File: src/rtl/tdm_demux8.sv
// Receive-side 1:8 TDM demultiplexer: aligns to frame_sync on channel 0, gathers
// eight samples in a shadow buffer and publishes them as one parallel frame.
//
// state | meaning
// HUNT  | waiting for a valid beat with frame_sync to start a frame
// LOCK  | aligned; cnt tracks the slot of the next valid beat
module tdm_demux8 #(
  parameter int W = 1
) (
  input  logic           clk,
  input  logic           rst,
  input  logic [W-1:0]   din,
  input  logic           din_valid,
  input  logic           frame_sync,
  output logic [8*W-1:0] dout,
  output logic           frame_valid,
  output logic           sync_err,
  output logic           locked,
  output logic [2:0]     chan_idx
);

  localparam logic [0:0] HUNT = 1'b0;
  localparam logic [0:0] LOCK = 1'b1;

  logic [0:0]     state;
  logic [2:0]     cnt;
  logic [W-1:0]   shadow [7];
  logic [8*W-1:0] frame_next;

  // The channel-7 beat goes straight to dout without a shadow slot.
  always_comb begin
    frame_next = '0;
    for (int k = 0; k < 7; k++) begin
      frame_next[k*W +: W] = shadow[k];
    end
    frame_next[7*W +: W] = din;
  end

  always_ff @(posedge clk) begin
    if (rst) begin
      state       <= HUNT;
      cnt         <= 3'd0;
      dout        <= '0;
      frame_valid <= 1'b0;
      sync_err    <= 1'b0;
      for (int i = 0; i < 7; i++) begin
        shadow[i] <= '0;
      end
    end else begin
      frame_valid <= 1'b0;
      sync_err    <= 1'b0;
      if (din_valid) begin
        case (state)
          HUNT: begin
            if (frame_sync) begin
              shadow[0] <= din;
              cnt       <= 3'd1;
              state     <= LOCK;
            end
          end
          default: begin
            if (frame_sync) begin
              // Sync mid-frame restarts the frame from this beat.
              shadow[0] <= din;
              cnt       <= 3'd1;
              if (cnt != 3'd0) begin
                sync_err <= 1'b1;
              end
            end else if (cnt == 3'd0) begin
              sync_err <= 1'b1;
              state    <= HUNT;
            end else if (cnt == 3'd7) begin
              dout        <= frame_next;
              frame_valid <= 1'b1;
              cnt         <= 3'd0;
            end else begin
              shadow[cnt] <= din;
              cnt         <= cnt + 3'd1;
            end
          end
        endcase
      end
    end
  end

  assign locked   = (state == LOCK);
  assign chan_idx = cnt;

endmodule
File: config.mk
export PLATFORM = asap7
export DESIGN_NAME = tdm_demux8
export DESIGN_NICKNAME = d
export VERILOG_FILES = /design/src/rtl/tdm_demux8.sv
export SDC_FILE = /design/constraint.sdc
export NUM_CORES = 1
export LEC_CHECK = 0
export BUFFER_PORTS_ARGS = -buffer_cell BUFx2_ASAP7_75t_R
export CAP_MARGIN = 20
export CORE_AREA = 1 1 8.2 5.6
export CORNER = TC
export DETAILED_ROUTE_END_ITERATION = 8
export DIE_AREA = 0 0 9.2 6.6
export PLACE_DENSITY = 0.73
export SKIP_CTS_REPAIR_TIMING = 1
export SYNTH_ARGS = -nofsm -noshare
export SYNTH_HDL_FRONTEND = slang
export SYNTH_SLANG_ARGS = --single-unit
export TNS_END_PERCENT = 30
File: constraint.sdc
# times in ps, capacitances in fF
create_clock -name clk -period 330 [get_ports clk]
set_clock_uncertainty 5 [all_clocks]
set_input_delay 66 -clock clk [delete_from_list [all_inputs] [get_ports clk]]
set_output_delay 66 -clock clk [all_outputs]
set_load 5 [all_outputs]
==> impl_metrics.yaml, run 1 <==
run_status:
  status: "finished, final reports clean"
timing:
  tightest_slew_ps: 96.6
  period_minus_slack_ps: 292
  drv_slew: 0
  finalSetupViolCount: 0
  whs_ps: 35.7
  maxSlewHeadroom_pct: 69.8
  clock.fmax_mhz: 3420
  period_share_pct: 88.5
  setup_tns_ps: 0
  grt_setup_unrepaired: "no"
  hold_viol: 0
worst_setup_path:
  critical_path_required_ps: 259
  critPathArrivalTime_ps: 221
  criticalPathCategory: "reg -> out"
  cp_slowest_stage_delay_ps: 85
  r2r_cells: 4
  cp_slowest_cell: "DFFHQNx1"
  crit_chain: "BUFx3 > INVx3 > BUFx2"
  crit_path_max_fanout: 8
  worstReg2RegEnd: "shadow[4]"
  r2r-start: "chan_idx[0]"
  start_kind: "flop"
  endpoint_kind: "primary output"
  rrSetupSlack_ps: 53
floorplanning:
  die_area_um2: 60.7
  die_w_um: 9.20
  io_pins: 19
  die_y_um: 6.60
  start_util_pct: 49.8
  core_area_um2: 30.8
  rows: 16
final_layout:
  syn_to_final_growth_pct: 14.5
  instances_no_fill: 170
  regArea_um2: 6.12
  drive_gt1_share_pct: 34.8
  fin_nets: 144
  n_antenna_cell: 0
  multiInputGateArea_um2: 7.44
  layout_common_cells: "DFFHQNx1, BUFx2, INVx1"
  fill_cells: 165
routing:
  routedWlPerCell_um: 1.54
  drtIter0Drc: 10
  wl_m2_um: 115
  vias: 1099
  post-route-drc-count: 0
  wl_m4_um: 26
  postRouteAntennaNets: 0
  route.m3.wl_um: 112
  viasPerCell: 6.46
  first_pass_iters: 2
  wl_um: 262
clock_network:
  cts_buffers: 3
  clock_latency_ps: 49
  max-clock-path-buffers: 2
  htreeDepth: 1
  clkSinkCount: 21
  clk_pin_slew_worst_paths_ps: 37
  tritoncts: "built"
  root_buffer: "BUFx2"
grt:
  grt_overflow: 0
  grt_max_degree: 17
  track_usage_pct: 5.56
  grt_pass1_vias: 985
  grt_pass1_wl_um: 441
logic_synthesis:
  synthesis.nets: 125
  avgSynthCellArea_um2: 0.128
  synth-seq-area-share_pct: 39.9
  ys_ff_latch: 21
  syn_inst: 120
  ys_warn_count: 2
  async_reset_ff_share_pct: 0
  yosys_most_used_dff: "DFFHQNx1"
  syn_area_um2: 15.3
  ys_types: 30
placed_design:
  placedCellCount: 166
  port_buffers: 18
  place_congestion: 0.473
  dp_hpwl_um: 191
flow_run:
  maxCapViolations: 0
power:
  leakagePower_nw: 16.4
  ir_drop_uv: 1780
  power_density_nw_per_um2: 7710
hold_path:
  hp-start: "rst"
  holdPathStages: 2
  hold_class: "in -> reg"
  min_to: "chan_idx[0]"
critical path: cells and delay by family (launching register included):
kind                   cells  cell delay [ps]
flip-flops                 1               85
buffers and inverters      3               86
worst max path at each step:
stage                              to  depth (start not counted)         from  slack, ps
after floorplan             shadow[4]                          5  chan_idx[1]         83
after global placement      shadow[4]                          5    din_valid         61
after detailed placement    shadow[4]                          5    din_valid         58
after CTS                 chan_idx[0]                          3  chan_idx[0]         38
after global routing      chan_idx[0]                          3  chan_idx[0]         30
final                     chan_idx[0]                          3  chan_idx[0]         38
synth_stat cells (2+ instances only):
cell	number	area [µm²]
OR3x1	4	0.350
OA211x2	10	1.17
BUFx2	4	0.292
NAND2x1	9	0.787
OR5x1	3	0.350
OA21x2	4	0.408
AND3x1	9	0.787
INVx1	19	0.831
AOI211x1	2	0.350
AO21x1	8	0.700
BUFx3	2	0.175
NOR2x1	3	0.262
OR4x1	2	0.204
AND4x1	4	0.408
AND2x2	2	0.175
DFFHQNx1	21	6.12
kinds of logic (layout without fill, tap and decap cells):
kind of cell	count (synthesis)	in the layout	share of synthesized area [%]
XOR/XNOR	1	1	1.05
flip-flops	21	21	39.9
AO/OA/AOI/OAI	29	29	22.4
buffers and inverters	29	47	11.6
AND/OR/NAND/NOR	40	40	25.0
state kept, by name, indices dropped and copies added (netlist names):
signal / flops
frame_valid: 1
shadow: 7
locked: 1
sync_err: 1
dout: 8
chan_idx: 3
metrics by stage:
| stage | power, W | setup WS (ps) | instance area, µm² | util [%] |
|---|---|---|---|---|
| floorplan | 0.0000905 | 83.1 | 15.3 | - |
| global route | 0.000139 | 30.0 | 17.6 | 57.1 |
| finish | 0.000136 | 37.9 | 17.6 | 57.1 |
| detailed placement | 0.0000925 | 58.3 | 17.1 | 55.7 |
| CTS | 0.000136 | 38.5 | 17.6 | 57.1 |
| global placement | 0.0000924 | 60.6 | 17.1 | 55.7 |
layer usage:
metal | global-route usage [%] | vias to the layer above | part of all wire (%)
M2 | 13.5 | 575 | 44
M6 | 0 | 0 | 0
M4 | 2.96 | 13 | 9.9
M5 | 1.56 | 0 | 3.1
M7 | 0 | - | 0
M1 | - | 448 | -
M3 | 9.19 | 63 | 43
report_power, final:
| group | internal [W] | total [W] | switching, W |
|---|---|---|---|
| clock | 0.0000221 | 0.0000464 | 0.0000243 |
| combinational | 0.00000442 | 0.0000123 | 0.00000787 |
| sequential | 0.0000755 | 0.0000768 | 0.00000132 |
| total | 0.000102 | 0.000136 | 0.0000335 |
cell type report:
cell class / instances / share of cell area [%]
well taps: 32 / 5.31
repair buffers: 22 / 9.46
multi-input cells: 70 / 42.3
flip-flops and latches: 21 / 34.9
inverters: 21 / 5.64
clock buffers: 4 / 2.41
No activity file was read; power rests on OpenSTA's default activity.
==> run 2: changes to the inputs <==
- CELL_PAD_IN_SITES_DETAIL_PLACEMENT: unset -> 1
- CELL_PAD_IN_SITES_GLOBAL_PLACEMENT: unset -> 1
- CORE_AREA: 1 1 8.2 5.6 -> 1 1 8.9 6
- DIE_AREA: 0 0 9.2 6.6 -> 0 0 9.9 7
- PLACE_DENSITY: 0.73 -> unset
- PLACE_DENSITY_LB_ADDON: unset -> 0.1
- SLEW_MARGIN: unset -> 20
==> run 2 against run 1 <==
Register-to-register slack is essentially flat. Final cell count grew 2.4%. Sequential cell count is the same. Worst setup slack lost 0.085 ps. Non-clock buffer count is the same. Wire length grew 16%. Sequential share of layout area shrank 0.23 points. Core utilization shrank 11 points. Global-route usage grew 0.20 points. Clock power is essentially flat. Total power grew 0.24%.
==> impl_metrics.yaml, run 2 (synthesis results as in run 1) <==
hold_path:
  hold_class: "in -> reg"
  hp-start: "rst"
power:
  leakagePower_nw: 16.4
  power_density_nw_per_um2: 7680
  ir_drop_uv: 1660
floorplanning:
  io_pins: 19
  die_area_um2: 69.3
  core_area_um2: 38.1
  die_y_um: 7
  start_util_pct: 40.3
  rows: 18
  die_w_um: 9.90
grt:
  grt_pass1_vias: 1055
  grt_overflow: 0
  grt_max_degree: 17
  grt_pass1_wl_um: 505
  track_usage_pct: 5.76
worst_setup_path:
  endpoint_kind: "primary output"
  critPathLaunch: "chan_idx[2]"
  crit_path_max_fanout: 7
  start_kind: "flop"
  r2r-start: "chan_idx[2]"
  criticalPathCategory: "reg -> out"
  critPathArrivalTime_ps: 221
  critical_path_required_ps: 259
placed_design:
  port_buffers: 18
  dp_hpwl_um: 219
  place_congestion: 0.473
  preCtsSetupSlack_ps: 57.7
  place_area_um2: 17.3
timing:
  hold_viol: 0
  layout_setup_ws_ps: 37.8
  drv_slew: 0
  period_share_pct: 88.5
  finalSetupViolCount: 0
  clock.fmax_mhz: 3420
  tightest_slew_ps: 99.8
  grt_setup_unrepaired: "no"
  period_minus_slack_ps: 292
  setup_tns_ps: 0
  maxSlewHeadroom_pct: 68.8
routing:
  wl_um: 303
  routedWlPerCell_um: 1.74
  vias: 1105
  drtIter0Drc: 19
  postRouteAntennaNets: 0
  post-route-drc-count: 0
  viasPerCell: 6.35
  first_pass_iters: 3
final_layout:
  n_antenna_cell: 0
  largest_register_ff_count: 8
  max_flop_register: "dout"
  syn_to_final_growth_pct: 15.3
  drive_gt1_share_pct: 34.8
  design_area_um2: 17.7
  layout_common_cells: "DFFHQNx1, BUFx2, INVx1"
  fin_util_pct: 46.5
  fin_nets: 144
clock_network:
  max-clock-path-buffers: 2
  htreeDepth: 1
  tritoncts: "built"
  clock_latency_ps: 48
  root_buffer: "BUFx2"
  clkSinkCount: 21
  clk_pin_slew_worst_paths_ps: 39
  cts_buffers: 3
flow_run:
  maxCapViolations: 0
run_status:
  status: "finished, final reports clean"
==> run 2: cell counts in the layout (fill, tap and decap cells not counted) <==
No cell type changed its count.
==> run 2: area by class of cell <==
cell class	instances	area, µm²
inverters	21	0.991
flip-flops and latches	21	6.12
well taps	36	1.05
clock buffers	4	0.423
repair buffers	22	1.66
multi-input cells	70	7.44
fillers	264	20.4
==> run 2: routing by layer <==
metal | share of wire [%] | vias to the layer above | routed length [µm] | global-route usage (%)
M2 | 46 | 603 | 140 | 13.5
M3 | 44 | 42 | 132 | 10.3
M7 | 0 | - | 0 | 0
M1 | - | 448 | - | -
M4 | 7.3 | 12 | 22 | 2.98
M6 | 0 | 0 | 0 | 0
M5 | 2.3 | 0 | 7 | 1.50
==> run 2: final timing paths <==
check | to | slack, ps | cells after the start
setup / recovery | chan_idx[2] | 38 | 3
setup reg to reg | shadow[4] | 53 | 4
hold reg to reg | shadow[5] | 52 | 1
hold / removal | chan_idx[0] | 36 | 2
==> run 2: power by group <==
group	total (W)	internal, W	switching [W]
sequential	0.0000764	0.0000755	0.000000920
clock	0.0000465	0.0000221	0.0000244
combinational	0.0000129	0.00000441	0.00000849
total	0.000136	0.000102	0.0000338
==> run 2: per-stage QoR <==
stage	total power, W	cells	hold slack, ps
after floorplan	0.0000905	120	50.6
after global placement	0.0000928	170	54.7
after detailed placement	0.0000927	170	53.8
after CTS	0.000137	174	35.5
after global routing	0.000140	174	35.1
final	0.000136	174	36.2
==> run 2: critical path, cell delays in order (launching register included) <==
cell and delay, ps:
DFFHQNx1 81, BUFx3 37, INVx1 20, BUFx2 32
==> run 3: changes to the inputs <==
- CELL_PAD_IN_SITES_GLOBAL_PLACEMENT: 1 -> 2
- CORE_AREA: 1 1 8.9 6 -> 1 1 9.6 6.4
- DIE_AREA: 0 0 9.9 7 -> 0 0 10.6 7.4
- REMOVE_ABC_BUFFERS: unset -> 1
- clock period: 330 -> 288 ps (I/O delays scaled with it)
==> run 3 against run 2 <==
Worst hold slack lost 7.6 ps. Combinational power grew 21%. Cell area grew 2.1%. Final cell count grew 4.0%. Via count grew 2.6%. Clock power shrank 13%. Register-to-register slack lost 27 ps. Worst setup slack lost 23 ps.
==> impl_metrics.yaml, run 3 (synthesis results as in run 1) <==
run_status:
  status: "finished, final reports clean"
timing:
  period_share_pct: 94.9
  clock.fmax_mhz: 3660
  finalSetupViolCount: 0
  grt_setup_unrepaired: "no"
  drv_slew: 0
  whs_ps: 28.6
  period_minus_slack_ps: 273
  maxSlewHeadroom_pct: 79.4
  tightest_slew_ps: 65.9
  hold_viol: 0
worst_setup_path:
  rrSetupSlack_ps: 27
  worstReg2RegEnd: "shadow[4]"
  endpoint_kind: "primary output"
  criticalPathCategory: "reg -> out"
  r2r_cells: 5
  crit_path_max_fanout: 8
  critical_path_required_ps: 225
  r2r-start: "chan_idx[2]"
  start_kind: "flop"
  critPathArrivalTime_ps: 211
hold_path:
  hp-start: "rst"
  holdPathStages: 2
  min_to: "chan_idx[0]"
  hold_class: "in -> reg"
clock_network:
  clk_pin_slew_worst_paths_ps: 35
  clock_latency_ps: 47
  max-clock-path-buffers: 2
  tritoncts: "built"
  clkSinkCount: 21
  htreeDepth: 1
  cts_buffers: 3
  root_buffer: "BUFx2"
final_layout:
  syn_to_final_growth_pct: 17.8
  fin_nets: 149
  layout_common_cells: "BUFx2, DFFHQNx1, INVx1"
  layout_commonest_cell: "BUFx2"
  largest_register_ff_count: 8
  drive_gt1_share_pct: 37.8
  multiInputGateArea_um2: 7.44
  regArea_um2: 6.14
  max_flop_register: "dout"
  fill_cells: 288
  n_antenna_cell: 0
power:
  clock_power_share_pct: 28.2
  ir_drop_uv: 1780
  switching_share_pct: 25.9
  combPwrFrac_pct: 10.8
  p_sw_w: 0.0000373
  pwr-share-seq_pct: 61.0
  power_density_nw_per_um2: 7980
  intPower_w: 0.000107
  total_power_w: 0.000144
  leakagePower_nw: 17.0
routing:
  viasPerCell: 6.27
  wl_um: 304
  drtIter0Drc: 10
  postRouteAntennaNets: 0
  post-route-drc-count: 0
  routedWlPerCell_um: 1.68
  first_pass_iters: 2
  vias: 1134
floorplanning:
  start_util_pct: 35.0
  io_pins: 19
  die_w_um: 10.6
  rows: 19
  die_area_um2: 78.4
  core_area_um2: 43.8
  die_y_um: 7.40
grt:
  grt_pass1_vias: 1125
  grt_pass1_wl_um: 502
  grt_max_degree: 12
  track_usage_pct: 5.15
  grt_overflow: 0
placed_design:
  place_congestion: 0.476
  port_buffers: 18
  dp_hpwl_um: 232
flow_run:
  maxCapViolations: 0
[run 3: cell types whose count changed in the layout (fill, tap and decap cells not counted)]
| cell | before | now |
|---|---|---|
| BUFx3 | 4 | 9 |
| BUFx10 | 1 | 0 |
| BUFx2 | 21 | 22 |
| DFFHQNx1 | 21 | 20 |
| DFFHQNx2 | 0 | 1 |
[run 3: layout make-up]
cell class              count  share of cell area (%)
clock buffers               4                    1.61
inverters                  21                    5.49
multi-input cells          70                    41.2
flip-flops and latches     21                    34.0
well taps                  38                    6.13
repair buffers             27                    11.6
[run 3: layer usage]
| metal | global-route usage, % | vias to the layer above | routed length [µm] |
|---|---|---|---|
| M4 | 2.55 | 19 | 21 |
| M7 | 0 | - | 0 |
| M5 | 1.75 | 0 | 14 |
| M6 | 0 | 0 | 0 |
| M1 | - | 458 | - |
| M2 | 11.8 | 601 | 145 |
| M3 | 9.25 | 56 | 123 |
[run 3: power by group through the flow]
stage / Clock [W] / Combinational, W / Sequential, W
2_1_floorplan: 0 / 0.00000817 / 0.0000925
4_1_cts: 0.0000421 / 0.0000157 / 0.0000879
3_3_place_gp: 0 / 0.0000156 / 0.0000917
3_5_place_dp: 0 / 0.0000156 / 0.0000918
6_report: 0.0000406 / 0.0000156 / 0.0000879
5_1_grt: 0.0000447 / 0.0000164 / 0.0000879
[run 3: metrics by stage]
step	utilization [%]	setup TNS (ps)	setup slack (ps)	cells	area, µm²
4_1_cts	41.2	0	9.10	181	18.1
5_1_grt	41.3	0	4.66	181	18.1
6_report	41.3	0	14.8	181	18.1
3_5_place_dp	40.6	0	25.9	177	17.8
3_3_place_gp	40.6	0	29.9	177	17.8
2_1_floorplan	-	-1.93	-1.93	112	14.6
[run 3: how the worst max path moves through the flow]
stage / from / to / slack, ps / cells after the start
detailed placement: chan_idx[1] / shadow[4] / 26 / 4
global placement: chan_idx[2] / shadow[4] / 30 / 5
finish: chan_idx[1] / chan_idx[1] / 15 / 3
CTS: chan_idx[1] / chan_idx[1] / 9 / 3
global route: chan_idx[2] / chan_idx[2] / 5 / 3
floorplan: chan_idx[1] / shadow[4] / -2 / 4
[run 3: worst max-delay path, cell delays in order, from the launching register on]
cell      delay (ps)
DFFHQNx2          84
BUFx3             36
INVx4             13
BUFx2             29
